### config.mk
export PLATFORM = asap7
export DESIGN_NAME = fuel_pump_arbiter
export DESIGN_NICKNAME = d
export VERILOG_FILES = /design/src/rtl/fuel_pump_pkg.sv /design/src/rtl/rr_arbiter.sv /design/src/rtl/fuel_pump_arbiter.sv
export SDC_FILE = /design/constraint.sdc
export NUM_CORES = 1
export LEC_CHECK = 0
export BUFFER_PORTS_ARGS = -buffer_cell BUFx2_ASAP7_75t_R
export CAP_MARGIN = 20
export CORE_UTILIZATION = 50
export CORNER = WC
export DETAILED_ROUTE_END_ITERATION = 10
export PLACE_DENSITY = 0.79
export SLEW_MARGIN = 20
export SYNTH_ARGS = -nofsm -noshare
export SYNTH_HDL_FRONTEND = slang
export SYNTH_SLANG_ARGS = --single-unit
### constraint.sdc
# times in ps, capacitances in fF
create_clock -name clk -period 950 [get_ports clk]
set_input_delay 142.5 -clock clk [delete_from_list [all_inputs] [get_ports clk]]
set_output_delay 142.5 -clock clk [all_outputs]
set_load 1 [all_outputs]
### src/rtl/fuel_pump_pkg.sv
// rtl/fuel_pump_pkg.sv - shared state codes, widths and sizing helper for the fuel pump arbiter
package fuel_pump_pkg;

    localparam int STATE_W = 3;

    localparam logic [STATE_W-1:0] ST_IDLE     = 3'd0;
    localparam logic [STATE_W-1:0] ST_SPINUP   = 3'd1;
    localparam logic [STATE_W-1:0] ST_DISPENSE = 3'd2;
    localparam logic [STATE_W-1:0] ST_RELEASE  = 3'd3;
    localparam logic [STATE_W-1:0] ST_FAULT    = 3'd4;

    typedef enum logic [STATE_W-1:0] {
        S_IDLE     = ST_IDLE,
        S_SPINUP   = ST_SPINUP,
        S_DISPENSE = ST_DISPENSE,
        S_RELEASE  = ST_RELEASE,
        S_FAULT    = ST_FAULT
    } state_t;

    // Bits needed to index 'value' items (or count 0..value-1), never less than one.
    function automatic int count_w(input int value);
        return (value < 2) ? 1 : $clog2(value);
    endfunction

endpackage

### src/rtl/rr_arbiter.sv
// rtl/rr_arbiter.sv - combinational round-robin pick starting after the last served nozzle
module rr_arbiter
    import fuel_pump_pkg::*;
#(
    parameter int NUM_NOZZLES = 4
) (
    input  logic [NUM_NOZZLES-1:0]          req,
    input  logic [count_w(NUM_NOZZLES)-1:0] last_served,
    output logic                            valid,
    output logic [count_w(NUM_NOZZLES)-1:0] index
);

    localparam int IDX_W = count_w(NUM_NOZZLES);

    // One extra bit so last_served + offset never overflows before the wrap.
    logic [IDX_W:0] cand;

    // Walk candidates last+1, last+2, ... with wrap; the first requester wins.
    always_comb begin
        valid = 1'b0;
        index = '0;
        cand  = '0;
        for (int i = 1; i <= NUM_NOZZLES; i++) begin
            cand = {1'b0, last_served} + (IDX_W + 1)'(i);
            if (cand >= (IDX_W + 1)'(NUM_NOZZLES)) begin
                cand = cand - (IDX_W + 1)'(NUM_NOZZLES);
            end
            if (!valid && req[cand[IDX_W-1:0]]) begin
                valid = 1'b1;
                index = cand[IDX_W-1:0];
            end
        end
    end

endmodule

### src/rtl/fuel_pump_arbiter.sv
// rtl/fuel_pump_arbiter.sv - shares one pump motor between nozzles; optional PUMP_TIMEOUT_EN dispense cap with lockout
module fuel_pump_arbiter
    import fuel_pump_pkg::*;
#(
    parameter int NUM_NOZZLES         = 4,
    parameter int SETTLE_CYCLES       = 2,
    parameter int MAX_DISPENSE_CYCLES = 255
) (
    input  logic                            clk,
    input  logic                            reset,
    input  logic [NUM_NOZZLES-1:0]          nozzleSwitch,
    input  logic                            pressureSensor,
    output logic [NUM_NOZZLES-1:0]          fuel_out,
    output logic                            motor_on,
    output logic [count_w(NUM_NOZZLES)-1:0] grant_id,
    output logic [STATE_W-1:0]              State_out
);

    localparam int IDX_W     = count_w(NUM_NOZZLES);
    // One counter serves both spin-up and dispense timing, so size it for the longer.
    localparam int CNT_LIMIT = (SETTLE_CYCLES > MAX_DISPENSE_CYCLES) ? SETTLE_CYCLES : MAX_DISPENSE_CYCLES;
    localparam int CNT_W     = count_w(CNT_LIMIT);

    state_t                   state_q, state_d;
    logic [IDX_W-1:0]         grant_q;
    logic [IDX_W-1:0]         last_q;
    logic [CNT_W-1:0]         cnt_q;
    logic [NUM_NOZZLES-1:0]   eligible;
    logic                     arb_valid;
    logic [IDX_W-1:0]         arb_index;
    logic                     grant_load;
    logic                     last_load;
    logic                     cnt_clr;
    logic                     cnt_inc;
    logic                     granted_req;

    assign granted_req = nozzleSwitch[grant_q];

`ifdef PUMP_TIMEOUT_EN
    logic [NUM_NOZZLES-1:0]   lock_q;
    logic                     lock_set;

    // A timed-out nozzle stays locked until its handle is seen released.
    always_ff @(posedge clk) begin
        if (reset) begin
            lock_q <= '0;
        end else begin
            lock_q <= (lock_q | (lock_set ? (NUM_NOZZLES'(1) << grant_q) : '0)) & nozzleSwitch;
        end
    end

    assign eligible = nozzleSwitch & ~lock_q;
`else
    assign eligible = nozzleSwitch;
`endif

    rr_arbiter #(
        .NUM_NOZZLES (NUM_NOZZLES)
    ) u_rr_arbiter (
        .req         (eligible),
        .last_served (last_q),
        .valid       (arb_valid),
        .index       (arb_index)
    );

    // State register.
    always_ff @(posedge clk) begin
        if (reset) begin
            state_q <= S_IDLE;
        end else begin
            state_q <= state_d;
        end
    end

    // Next state and datapath controls; fault beats request drop beats timeout.
    always_comb begin
        state_d    = state_q;
        grant_load = 1'b0;
        last_load  = 1'b0;
        cnt_clr    = 1'b0;
        cnt_inc    = 1'b0;
`ifdef PUMP_TIMEOUT_EN
        lock_set   = 1'b0;
`endif
        case (state_q)
            S_IDLE: begin
                if (pressureSensor) begin
                    state_d = S_FAULT;
                end else if (arb_valid) begin
                    state_d    = S_SPINUP;
                    grant_load = 1'b1;
                    cnt_clr    = 1'b1;
                end
            end
            S_SPINUP: begin
                if (pressureSensor) begin
                    state_d = S_FAULT;
                end else if (!granted_req) begin
                    state_d = S_RELEASE;
                end else if (cnt_q == CNT_W'(SETTLE_CYCLES - 1)) begin
                    state_d = S_DISPENSE;
                    cnt_clr = 1'b1;
                end else begin
                    cnt_inc = 1'b1;
                end
            end
            S_DISPENSE: begin
                if (pressureSensor) begin
                    state_d = S_FAULT;
                end else if (!granted_req) begin
                    state_d = S_RELEASE;
                end
`ifdef PUMP_TIMEOUT_EN
                else if (cnt_q == CNT_W'(MAX_DISPENSE_CYCLES - 1)) begin
                    state_d  = S_RELEASE;
                    lock_set = 1'b1;
                end else begin
                    cnt_inc = 1'b1;
                end
`endif
            end
            S_RELEASE: begin
                last_load = 1'b1;
                state_d   = pressureSensor ? S_FAULT : S_IDLE;
            end
            S_FAULT: begin
                if (!pressureSensor) begin
                    state_d = S_RELEASE;
                end
            end
            default: begin
                state_d = S_IDLE;
            end
        endcase
    end

    // Grant, round-robin history and the shared timing counter.
    always_ff @(posedge clk) begin
        if (reset) begin
            grant_q <= '0;
            last_q  <= IDX_W'(NUM_NOZZLES - 1);
            cnt_q   <= '0;
        end else begin
            if (grant_load) begin
                grant_q <= arb_index;
            end
            if (last_load) begin
                last_q <= grant_q;
            end
            if (cnt_clr) begin
                cnt_q <= '0;
            end else if (cnt_inc) begin
                cnt_q <= cnt_q + CNT_W'(1);
            end
        end
    end

    // Moore outputs decoded from registered state and grant only.
    always_comb begin
        fuel_out = '0;
        if (state_q == S_DISPENSE) begin
            fuel_out[grant_q] = 1'b1;
        end
    end

    assign motor_on  = (state_q == S_SPINUP) || (state_q == S_DISPENSE);
    assign grant_id  = grant_q;
    assign State_out = state_q;

endmodule

---- Word level (Yosys, flattened, before mapping) ----
Index checks and enable logic that the tools add are counted.
W data, S select, Z words.
storage, ports and cells
  register bits after elaboration ......... 15
  input bits .............................. 7
  output and inout bits ................... 10
  logic and storage cells ................. 90
cells by class
  $add $sub $neg .......................... 9
  $lt $le $gt $ge ......................... 10
  eq/ne operators ......................... 9
  muxes and demuxes ....................... 47
  reduce and logical (&&, ||, !) cells .... 11
operator list
  operator               count
  $mux W3                9
  $mux W1                21
  $mux W2                8
  $lt A2 B3 Y1 const B   5
  $pmux W3 S5            1
  $ge A3 B3 Y1 const B   4
  $bmux W1 S2            5
  $add A8 B1 Y8 const B  1
  $eq A8 B1 Y1 const B   1
  $sub A2 B1 Y2 const B  4
  $add A2 B2 Y3 const B  2
  $eq A3 B2 Y1 const B   2
  $ne A3 B3 Y1 const B   2
  $logic_and A1 B1 Y1    4
  $mux W4                1
  $ne A4 B4 Y1 const B   1
  $reduce_and A4 Y1      1
  $add A2 B1 Y3 const B  1
  $add A2 B3 Y3 const B  1
  $eq A3 B1 Y1 const B   1
  $eq A3 B3 Y1 const B   1
  $logic_not A1 Y1       3
  $logic_not A3 Y1       1
  $demux W1 S2           1
  5 further kinds        5

---- Logic depth before layout (Yosys ltp) ----
Gate-level depths: netlist (run 1).
  word-level depth ........................ 19
  mapped depth ............................ 8
  gate-level depth less buffers ........... 5

---- Hierarchy ----
From an unflattened synthesis (run 1), not the netlist that was laid out.
second synthesis, totals
  cell total of the unflattened synthesis .. 136
  area, all modules ....................... 16.213 µm²
by module, submodules not included
  module             times used  cells an instance  area each (µm²)  seq. area each (µm²)
  fuel_pump_arbiter  1           120                14.872           4.374
  rr_arbiter         1           16                 1.341            0.000

---- Least setup slack after synthesis (run 1) ----
Ideal clock, no wire load.
  path kind ............................... input-to-reg
  from .................................... input port nozzleSwitch[1]
  to ...................................... register state_q[0] (netlist: State_out[0])
  setup time .............................. 27.3 ps
  arrival ................................. 439.3 ps
  required time ........................... 922.7 ps
  setup slack ............................. 483.4 ps
  stages on the path ...................... 8
  buffers on the path ..................... 3
  cell sequence ........................... BUFx3 -> INVx1 -> OA211x2 -> OR4x1 -> BUFx3 -> INVx1 -> OA211x2 -> BUFx3
on the way
  cells in the longest elaborated chain, start to end .. 14
  elaborated cells on any way between the ends .. 27
  those cells by class .................... eq/ne: 3; mux: 17; reduce/logical: 7
RTL lines
  element                        RTL line                 source
  from (decl)                    fuel_pump_arbiter.sv:11  input logic [NUM_NOZZLES-1:0] nozzleSwitch,
  $bmux W1 S2                    rr_arbiter.sv:28         if (!valid && req[cand[IDX_W-1:0]]) begin
  $mux W1 (not written as such)  rr_arbiter.sv:28
  $mux W1                        rr_arbiter.sv:28
  $logic_not A1 Y1               rr_arbiter.sv:28
  $logic_and A1 B1 Y1            rr_arbiter.sv:28
  $mux W1                        rr_arbiter.sv:28
  $logic_not A1 Y1               rr_arbiter.sv:28
  $logic_and A1 B1 Y1            rr_arbiter.sv:28
  $mux W1                        rr_arbiter.sv:28
  $logic_not A1 Y1               rr_arbiter.sv:28
  $logic_and A1 B1 Y1            rr_arbiter.sv:28
  $mux W1                        rr_arbiter.sv:28
  $ne A3 B3 Y1 (no line)         n/a
  $reduce_and A4 Y1 (no line)    n/a
  to (signal assigned)           fuel_pump_arbiter.sv:71  state_q <= state_d;
  to (decl)                      fuel_pump_arbiter.sv:24  state_t state_q, state_d;
Several ways; a longest one is shown, not always the timed one. The select of a mux whose other input is x is not followed.
A chain may end at the register's enable or synchronous reset.

---- Worst setup path in the final report (run 1) ----
  from .................................... register state_q[2] (netlist: State_out[2])
  to ...................................... output port motor_on
on the way
  cells in the longest elaborated chain, start to end .. 2
  elaborated cells on any way between the ends .. 3
  those cells by class .................... eq/ne: 2; reduce/logical: 1
RTL lines
  element                                       RTL line                  source
  $eq A3 B1 Y1 or $eq A3 B2 Y1 (tied branches)  fuel_pump_arbiter.sv:166  assign motor_on = (state_q == S_SPINUP) || (state_q == S_DISPENSE);
  $logic_or A1 B1 Y1 (*)                        fuel_pump_arbiter.sv:166
  to (decl)                                     fuel_pump_arbiter.sv:14   output logic motor_on,
Mark *: on every way between the ends. The rest lies on a longest branch, timed or not.

==> key figures, run 1 <==
Die
  – Die area: 59.78 um^2
  – Starting Density: a little over half
  – Core area: roughly 31 um^2
  – Total I/O pin count: 17
  – Die Wd: 7.732 um
  – Die Y: 7.732 um
  – Row count: 20

Logic synthesis
  – YS warnings: 1
  – Most used DFF post-synth: DFFHQNx1
  – Async SR Flop Fraction: 0%
  – Mapped Area: 16.43 um^2
  – Post-Syn Nets: 148
  – Seq cells post-synth: 15
  – Cell count after synthesis: 141
  – Sequential-to-total area share from yosys stat: 26.62%
  – Synth unique cells: 29
  – Syn avg cell area: 0.1165 um^2

Placed design
  – IO Port Bufs: 16
  – Routability cong.: 0.4995
  – Placement Setup Slack: roughly 460 ps
  – HPWL after DPL: 234.7 um
  – Inst Count DP: approximately 180

Pwr
  – Power Total: between 40 and 50 uW
  – Peak supply drop: 1.856 mV
  – Power Density: 2564 nW/um^2
  – P_leak: around 230 nW

Timing
  – Fin crit share: 53.54%
  – Clock Skews: 6.423 ps
  – Fin. Hold Viols: 0
  – Worst-Margin Slew: between 150 and 200 ps
  – Max frequency: about 2000 MHz
  – Slew Viols, Final: 0
  – Endpoints failing setup: 0
  – Final TNS setup: 0 ps
  – RSZ-0062 raised after global routing: no
  – Minimum clock period after layout: 508.7 ps
  – Final worst setup slack: 441.3 ps
  – Slew HR: about half

Clocking
  – Root buf cell: BUFx2
  – Hold bufs inserted after CTS: 0
  – Post-CTS setup buffer count: 0
  – CTS tree: built
  – Clock transition at the registers of the reported paths: 49 ps
  – CTS Sinks: 15
  – Cts bufs inserted: 3
  – Worst-skew pair later-pin latency: 67 ps
  – Htree depth: 1
  – Post-cts resize count: 0
  – Max Buffers Root-to-Sink: 2

Finish
  – Most common cell after layout, fill and taps aside: BUFx2
  – Fin util: a little under 60%
  – N_diodes: 0
  – Area growth from synthesis to layout: 8.339%
  – Share of cells above drive strength 1: 32.43%
  – Commonest non-fill, non-tap cells in the layout: BUFx2, DFFHQNx1, INVx1, OR3x1, NAND2x1
  – Post-Layout Cell Count: 188
  – Nets@finish: 156

Setup path
  – CP max stage cell: DFFHQNx1
  – R2R Path Start: State_out[1]
  – Reg2reg end: cnt_q[1]
  – Worst setup path start: State_out[2]
  – CP startpoint kind: flop
  – Max FO, Critical Path: 7
  – Worst R2R Path Depth: 5
  – CP required: 808 ps
  – Critical path, cell by cell: NAND2x1 -> NOR2x1 -> OR2x2 -> BUFx2
  – FF-to-FF setup slack: 471 ps
  – CP endpoint kind: output port
  – Slowest stage delay, CP: 124 ps
  – Critical path class: flop to output port
  – CP Data Arrival Time: 366 ps

Global routing
  – Pin count of the biggest net entering global routing: 13
  – Global-route wire length before repair: 497 um
  – Tot GR Track Use: 6.459%
  – Vias in the first global route: 1151
  – GRT Residual Overflow: 0

Worst hold path
  – Hold depth: 2
  – Worst Hold Launch: reset
  – HP Class: input port to flop
  – Endpoint, Worst Hold: State_out[1]

Drt
  – Wire per inst: 1.596 um
  – DR iter-0 viols: 29
  – Vias per cell: between 6 and 7
  – # DRC: 0
  – Routed WL: 300 um
  – Final ANT Viol Nets: 0
  – Routed via count: 1240
  – DR pass1 iterations: 3

Run status
  – Status: completed

Job
  – Max-Cap Viols: 0
critical path, delay by kind of cell, from the launching register on:
kind	cells	cell delay, ps
and+or+nand+nor	3	145
DFF	1	124
buffers and inverters	1	30
routing by layer:
metal,routed length [um],global-route usage (%),up-vias
M5,13,3.076,0
M3,147,12.30,68
M2,104,13.98,657
M1,-,-,502
M4,34,2.313,13
M7,0,0,-
M6,0,0,0
area by class of cell:
type / count / area [um^2]
multi-input combinational: 95 / 9.535
sequential: 15 / 4.374
inverter: 18 / 0.9040
tap: 40 / 1.166
timing repair buffer: 16 / 1.166
fill: 171 / 12.82
clock buffer: 4 / 0.6561
through the flow:
step | hold WS [ps] | area [um^2]
detailed placement | 104.2 | 17.15
global route | 85.89 | 17.80
global placement | 103.9 | 17.15
floorplan | 99.84 | 16.43
CTS | 90.14 | 17.80
finish | 91.40 | 17.80
power breakdown:
part	total [mW]	leakage, nW	switching [mW]	internal [mW]
clock network	0.0162	12.7	0.00536	0.0108
registers	0.0179	40.6	0.00185	0.0160
logic	0.0116	174	0.00581	0.00566
sequential cells by signal, summed over array words and instances (netlist names):
register   count
cnt_q          8
State_out      3
grant_id       2
last_q         2
worst max path at each step:
stage,to,cells after the start
floorplan,State_out[0],8
global placement,cnt_q[1],5
detailed placement,cnt_q[1],5
CTS,motor_on,4
global route,motor_on,4
finish,motor_on,4
synth_stat cells, types with 3 or more instances:
cell      count  area, um^2
BUFx2         3      0.2187
OR2x2         5      0.4374
BUFx6f        6      0.8748
OR4x1         9      0.9185
OA211x2      11       1.283
AND4x1        3      0.3062
OAI21x1       5      0.5832
INVx1        15      0.6561
AND3x1        5      0.4374
NOR2x1        5      0.4374
BUFx3         3      0.2624
OA21x2        4      0.4082
OR3x1        14       1.225
AO21x1        7      0.6124
DFFHQNx1     15       4.374
NAND2x1      12       1.050
AND2x2        4      0.3499
AOI21x1       4      0.4666
logic make-up after synthesis:
logic type	after synthesis	share of synthesized area [%]
compound gates	35	24.22
xor+xnor	1	1.065
buf+inv	31	15.35
flops	15	26.62
simple gates	59	32.74
Power figures use the tool's default switching activity.
==> inputs of run 2 (changes only) <==
--- a/config.mk
+++ b/config.mk
@@ -10,7 +10,7 @@
 export CORE_UTILIZATION = 50
 export CORNER = WC
 export DETAILED_ROUTE_END_ITERATION = 10
-export PLACE_DENSITY = 0.79
+export PLACE_DENSITY = 0.82
 export SLEW_MARGIN = 20
 export SYNTH_ARGS = -nofsm -noshare
 export SYNTH_HDL_FRONTEND = slang
==> constraint.sdc (replaced) <==
# times in ps, capacitances in fF
create_clock -name clk -period 450 [get_ports clk]
set_input_delay 67.5 -clock clk [delete_from_list [all_inputs] [get_ports clk]]
set_output_delay 67.5 -clock clk [all_outputs]
set_load 1 [all_outputs]
==> key figures, run 2 (same netlist as run 1, synthesis figures left out) <==
Finish
  – Most common cell after layout, fill and taps aside: BUFx2
  – Largest Register: cnt_q
  – Area growth from synthesis to layout: 7.540%
  – Fillcell total: 177 (+3.5%)
  – Nets@finish: 159 (+1.9%)
  – Post-Layout Cell Count: 191 (+1.6%)
  – Share of cells above drive strength 1: 34.44% (+2.0 points)
  – Commonest non-fill, non-tap cells in the layout: BUFx2, DFFHQNx1, INVx1, OR3x1, NAND2x1
  – Max reg flops: 8 (unchanged)
  – Post-route cell area: 17.67 um^2 (-0.74%)
  – N_diodes: 0 (unchanged)
  – Area occupied by multi-input gates: 9.550 um^2 (+0.15%)
  – FF+latch area: 4.374 um^2 (unchanged)

Die
  – Die area: 59.78 um^2 (unchanged)
  – Total I/O pin count: 17 (unchanged)
  – Die Y: 7.732 um (unchanged)
  – Row count: 20 (unchanged)
  – Core area: 30.62 um^2 (unchanged)
  – Starting Density: 53.67% (unchanged)
  – Die Wd: 7.732 um (unchanged)

Placed design
  – IO Port Bufs: 16 (unchanged)
  – Placed Area: 17.36 um^2 (+1.3%)
  – Routability cong.: 0.4788 (-4.1%)
  – HPWL after DPL: 230.3 um (-1.9%)
  – Inst Count DP: 187 (+1.6%)

Drt
  – # DRC: 0 (unchanged)
  – Final ANT Viol Nets: 0 (unchanged)
  – Routed via count: 1235 (-0.40%)
  – Routed WL: 293 um (-2.3%)
  – DR pass1 iterations: 3 (unchanged)
  – Vias per cell: 6.466 (-2.0%)
  – Wire per inst: 1.534 um (-3.9%)
  – M4 Wirelength: 25 um (-26%)
  – M3 routed WL: 148 um (+0.68%)
  – DR iter-0 viols: 76 (+160%)
  – M2 Wirelength: 112 um (+7.7%)

Pwr
  – Logic pwr share: 32.6% (+7.1 points)
  – Flop pwr share: 46.3% (+7.2 points)
  – Power Density: 4492 nW/um^2 (+75%)
  – Clk pwr share: 21.1% (-14 points)
  – Int Pwr: 53.27 uW (+64%)
  – Peak supply drop: 2.593 mV (+40%)
  – Sw Ratio: 32.62% (+4.1 points)
  – P_leak: 221.6 nW (-2.3%)
  – Power Total: 79.38 uW (+74%)
  – Psw: 25.89 uW (+99%)

Clocking
  – Clock transition at the registers of the reported paths: 42 ps (-7 ps)
  – Htree depth: 1 (unchanged)
  – Post-CTS setup buffer count: 0 (unchanged)
  – Worst-skew pair later-pin latency: 63 ps (-4 ps)
  – Hold bufs inserted after CTS: 0 (unchanged)
  – Root buf cell: BUFx2
  – CTS Sinks: 15 (unchanged)
  – Post-cts resize count: 0 (unchanged)
  – Max Buffers Root-to-Sink: 2 (unchanged)
  – CTS tree: built
  – Cts bufs inserted: 3 (unchanged)

Global routing
  – Global-route wire length before repair: 515 um (+3.6%)
  – Vias in the first global route: 1233 (+7.1%)
  – Pin count of the biggest net entering global routing: 13 (unchanged)
  – GRT Residual Overflow: 0 (unchanged)
  – Tot GR Track Use: 6.488% (+0.029 points)

Timing
  – Min Hold Slack: 20.32 ps (-71.08 ps)
  – RSZ-0062 raised after global routing: no
  – Fin crit share: 92.21%
  – Worst-Margin Slew: 110.6 ps (-55.39 ps)
  – Fin. Hold Viols: 0 (unchanged)
  – Clock Skews: 4.697 ps (-1.726 ps)
  – Endpoints failing setup: 0 (unchanged)
  – Minimum clock period after layout: between 400 and 500 ps
  – Max frequency: 2410 MHz
  – Slew Viols, Final: 0 (unchanged)
  – Slew HR: 65.44% (+17 points)
  – Final TNS setup: 0 ps (unchanged)

Setup path
  – CP required: 494 ps (-313 ps)
  – CP max stage cell: DFFHQNx1
  – CP Data Arrival Time: 459 ps (+93 ps)
  – CP startpoint kind: flop
  – Critical path class: flop to flop
  – CP endpoint kind: flop
  – Critical path, cell by cell: NAND2x1 -> OA211x2 -> OR4x2 -> OAI21x1 -> AND3x2
  – Slowest stage delay, CP: 127 ps (+4 ps)
  – Max FO, Critical Path: 12 (+5)

Worst hold path
  – HP Class: input port to flop

Run status
  – Status: completed

Job
  – Max-Cap Viols: 0 (unchanged)
## run 2: path summary, 6_finish.rpt
check | start | endpoint | slack (ps) | cells past startpoint
worst min register to register | cnt_q[7] | cnt_q[7] | 104 | 2
worst max-delay path | grant_id[0] | cnt_q[7] | 35 | 5
worst min-delay path | reset | State_out[2] | 20 | 2
worst max register to register | grant_id[0] | cnt_q[7] | 35 | 5
## run 2: power groups by stage
stage / logic, mW / clock network, mW / registers [mW]
2_1_floorplan: 0.0237 / 0 / 0.0366
3_3_place_gp: 0.0256 / 0 / 0.0380
3_5_place_dp: 0.0258 / 0 / 0.0381
4_1_cts: 0.0260 / 0.0171 / 0.0368
5_1_grt: 0.0273 / 0.0179 / 0.0370
6_report: 0.0259 / 0.0167 / 0.0368
## run 2: critical path: cells and delay by family (launching register included)
kind            cells  cell delay, ps
flops               1             127
compound gates      2              92
simple gates        3             174
## run 2: through the flow
stage,util (%),worst slack (ps)
CTS,57.67,17.87
floorplan,-,22.63
finish,57.71,35.06
global placement,56.71,28.71
global route,57.71,18.89
detailed placement,56.71,19.37
## run 2: per-layer routing
| layer | track usage [%] | vias to the layer above | part of all wire [%] |
|---|---|---|---|
| M1 | - | 508 | - |
| M2 | 14.85 | 651 | 38 |
| M3 | 13.21 | 65 | 51 |
| M4 | 2.383 | 11 | 8.5 |
| M5 | 1.001 | 0 | 2.4 |
| M6 | 0 | 0 | 0 |
| M7 | 0 | - | 0 |
## run 2: cell type report
cell class,instances,area share (%)
Multi-Input combinational cell,95,54.04
Sequential cell,15,24.75
Timing Repair Buffer,19,7.838
Tap cell,40,6.601
Inverter,18,5.115
Clock buffer,4,1.650
==> inputs of run 3 (changes only) <==
--- a/config.mk
+++ b/config.mk
@@ -11,7 +11,10 @@
 export CORNER = WC
 export DETAILED_ROUTE_END_ITERATION = 10
 export PLACE_DENSITY = 0.82
+export SETUP_SLACK_MARGIN = 20.0
 export SLEW_MARGIN = 20
 export SYNTH_ARGS = -nofsm -noshare
 export SYNTH_HDL_FRONTEND = slang
+export SYNTH_HIERARCHICAL = 1
+export SYNTH_MINIMUM_KEEP_SIZE = 0
 export SYNTH_SLANG_ARGS = --single-unit
==> key figures, run 3 <==
Run status
  – Status: completed

Global routing
  – Global-route wire length before repair: 465 um (-9.7%)
  – Pin count of the biggest net entering global routing: 18 (+5)
  – Vias in the first global route: 1118 (-9.3%)
  – Tot GR Track Use: 5.896% (-0.59 points)
  – GRT Residual Overflow: 0 (unchanged)

Die
  – Die area: 59.20 um^2 (-0.98%)
  – Die Wd: 7.694 um (-0.49%)
  – Total I/O pin count: 17 (unchanged)
  – Core area: 30.33 um^2 (-0.95%)
  – Row count: 20 (unchanged)
  – Starting Density: 53.46% (-0.21 points)
  – Die Y: 7.694 um (-0.49%)

Finish
  – Max reg flops: 8 (unchanged)
  – Area growth from synthesis to layout: 8.993%
  – Share of cells above drive strength 1: 40.67% (+6.2 points)
  – N_diodes: 0 (unchanged)
  – Nets@finish: 158 (-0.63%)
  – Post-route cell area: 17.67 um^2 (unchanged)
  – Commonest non-fill, non-tap cells in the layout: BUFx2, INVx1, DFFHQNx1, OA211x2
  – Most common cell after layout, fill and taps aside: BUFx2
  – Fillcell total: 165 (-6.8%)
  – Largest Register: cnt_q

Logic synthesis
  – Synth cell count leaders: INVx1, DFFHQNx1, OA211x2
  – Synth top area cells: DFFHQNx1, OA211x2, OAI21x1
  – Top cell type's share of synthesized area: 26.98% (+0.36 points)
  – Post-Syn Nets: 143 (-3.4%)
  – Synth unique cells: 29 (unchanged)
  – YS warnings: 33 (+32)
  – Most frequent cell after synthesis: INVx1
  – Syn avg cell area: 0.1192 um^2 (+2.3%)
  – Mapped Area: 16.21 um^2 (-1.3%)
  – Sequential-to-total area share from yosys stat: 26.98% (+0.36 points)
  – Seq cells post-synth: 15 (unchanged)
  – Most used DFF post-synth: DFFHQNx1
  – Cell count after synthesis: 136 (-3.5%)
  – Async SR Flop Fraction: 0% (unchanged)
  – Yosys top cell by area: DFFHQNx1

Drt
  – DR iter-0 viols: 10 (-87%)
  – Routed via count: 1191 (-3.6%)
  – DR pass1 iterations: 2 (-1)
  – Final ANT Viol Nets: 0 (unchanged)
  – Wire per inst: 1.458 um (-5.0%)
  – Vias per cell: 6.268 (-3.1%)
  – # DRC: 0 (unchanged)
  – Routed WL: 277 um (-5.5%)

Timing
  – Minimum clock period after layout: 412.4 ps (-2.501 ps)
  – Slew Viols, Final: 0 (unchanged)
  – Max frequency: 2425 MHz (+0.61%)
  – Endpoints failing setup: 0 (unchanged)
  – Fin. Hold Viols: 0 (unchanged)
  – RSZ-0062 raised after global routing: no
  – Clock Skews: 4.543 ps (-0.1539 ps)
  – Fin crit share: 91.65% (-0.56 points)
  – Final TNS setup: 0 ps (unchanged)
  – Worst-Margin Slew: 87.87 ps (-22.72 ps)
  – Slew HR: 72.54% (+7.1 points)

Placed design
  – Placed Area: 16.93 um^2 (-2.5%)
  – IO Port Bufs: 16 (unchanged)
  – HPWL after DPL: 218.4 um (-5.2%)
  – Routability cong.: 0.4666 (-2.5%)

Clocking
  – CTS Sinks: 15 (unchanged)
  – Clock transition at the registers of the reported paths: 44 ps (+3 ps)
  – Htree depth: 1 (unchanged)
  – Cts bufs inserted: 3 (unchanged)
  – Root buf cell: BUFx2
  – Max Buffers Root-to-Sink: 2 (unchanged)
  – CTS tree: built
  – Hold bufs inserted after CTS: 0 (unchanged)
  – Worst-skew pair later-pin latency: 63 ps (about the same)

Pwr
  – Flop pwr share: 42.6% (-3.7 points)
  – Psw: 24.28 uW (-6.2%)
  – Logic pwr share: 29.3% (-3.3 points)
  – P_leak: 225.9 nW (+2.0%)
  – Int Pwr: 57.29 uW (+7.5%)
  – Peak supply drop: 3.150 mV (+21%)
  – Power Density: 4629 nW/um^2 (+3.0%)
  – Sw Ratio: 29.69% (-2.9 points)
  – Clk pwr share: 28.0% (+6.9 points)

Setup path
  – CP startpoint kind: flop
  – Critical path class: flop to flop
  – CP Data Arrival Time: 457 ps (-2 ps)
  – Max FO, Critical Path: 17 (+5)
  – CP endpoint kind: flop
  – CP required: 494 ps (about the same)

Job
  – Max-Cap Viols: 0 (unchanged)

Worst hold path
  – HP Class: input port to flop
-- run 3: cell types whose count changed after synthesis, moves of 2 or more --
cell | previous run | this run
NAND2x1 | 12 | 9
OA211x2 | 11 | 13
OR2x2 | 5 | 3
INVx2 | 1 | 4
AND3x1 | 5 | 8
AOI21x1 | 4 | 2
BUFx3 | 3 | 1
OR4x1 | 9 | 7
NOR2x1 | 5 | 0
OR3x1 | 14 | 8
OAI21x1 | 5 | 9
-- run 3: kinds of logic after synthesis --
logic type                after synthesis  synth area share, %
and+or+nand+nor                        44                25.00
buffers and inverters                  35                18.53
xor gates and xnor gates                1                1.079
AOI/OAI and AO/OA                      41                28.42
DFF                                    15                26.98
-- run 3: power by group through the flow --
stage                     Clock, mW  Combinational [mW]  Sequential (mW)
after floorplan                   0              0.0201           0.0357
after global placement            0              0.0219           0.0366
after detailed placement          0              0.0223           0.0367
after CTS                    0.0231              0.0232           0.0349
after global routing         0.0239              0.0252           0.0350
final                        0.0229              0.0240           0.0349
-- run 3: worst paths after layout --
path                start           end  slack, ps  depth (start not counted)
max          State_out[2]      cnt_q[2]         38                          7
min                 reset  State_out[2]         23                          2
max reg2reg  State_out[2]      cnt_q[2]         38                          7
min reg2reg      cnt_q[7]      cnt_q[7]        109                          2
-- run 3: layer usage --
layer | vias to the layer above | routed length, um | track usage, %
M1 | 500 | - | -
M2 | 624 | 115 | 14.70
M3 | 54 | 134 | 11.29
M4 | 13 | 20 | 1.555
M5 | 0 | 7 | 1.010
M6 | 0 | 0 | 0
M7 | - | 0 | 0
-- run 3: final cells by class --
cell class	instances	area, um^2	share of cell area (%)
Sequential cell	15	4.389	24.83
Multi-Input combinational cell	86	8.835	50.00
Timing Repair Buffer	24	1.779	10.07
Clock buffer	4	0.4228	2.393
Inverter	21	1.079	6.106
Tap cell	40	1.166	6.601
-- run 3: timing repair --
item / CTS / global route
endpoints found under the setup margin: 5 / 7
endpoints found under the hold margin: 0 / 0
setup buffers: 2 / 2
resized for setup: 0 / 1
pin swaps: 0 / 0
-- run 3: critical path: stages, from the launching register on --
cell and delay [ps]:
DFFHQNx1 87, BUFx2 45, INVx8 15, OR4x1 63, OR4x1 60, BUFx3 53, OAI21x1 26, OA211x2 41
-- run 3: through the flow --
step                      cells  hold WS, ps  util, %  total power, mW  setup WS [ps]
after detailed placement    182        98.80    55.82          0.05897          30.19
after floorplan             136        61.29        -          0.05589          36.72
after CTS                   188        21.70    57.69          0.08130          26.23
after global routing        190        20.98    58.27          0.08406          23.08
after global placement      182        96.62    55.82          0.05856          39.17
final                       190        22.62    58.27          0.08179          37.56
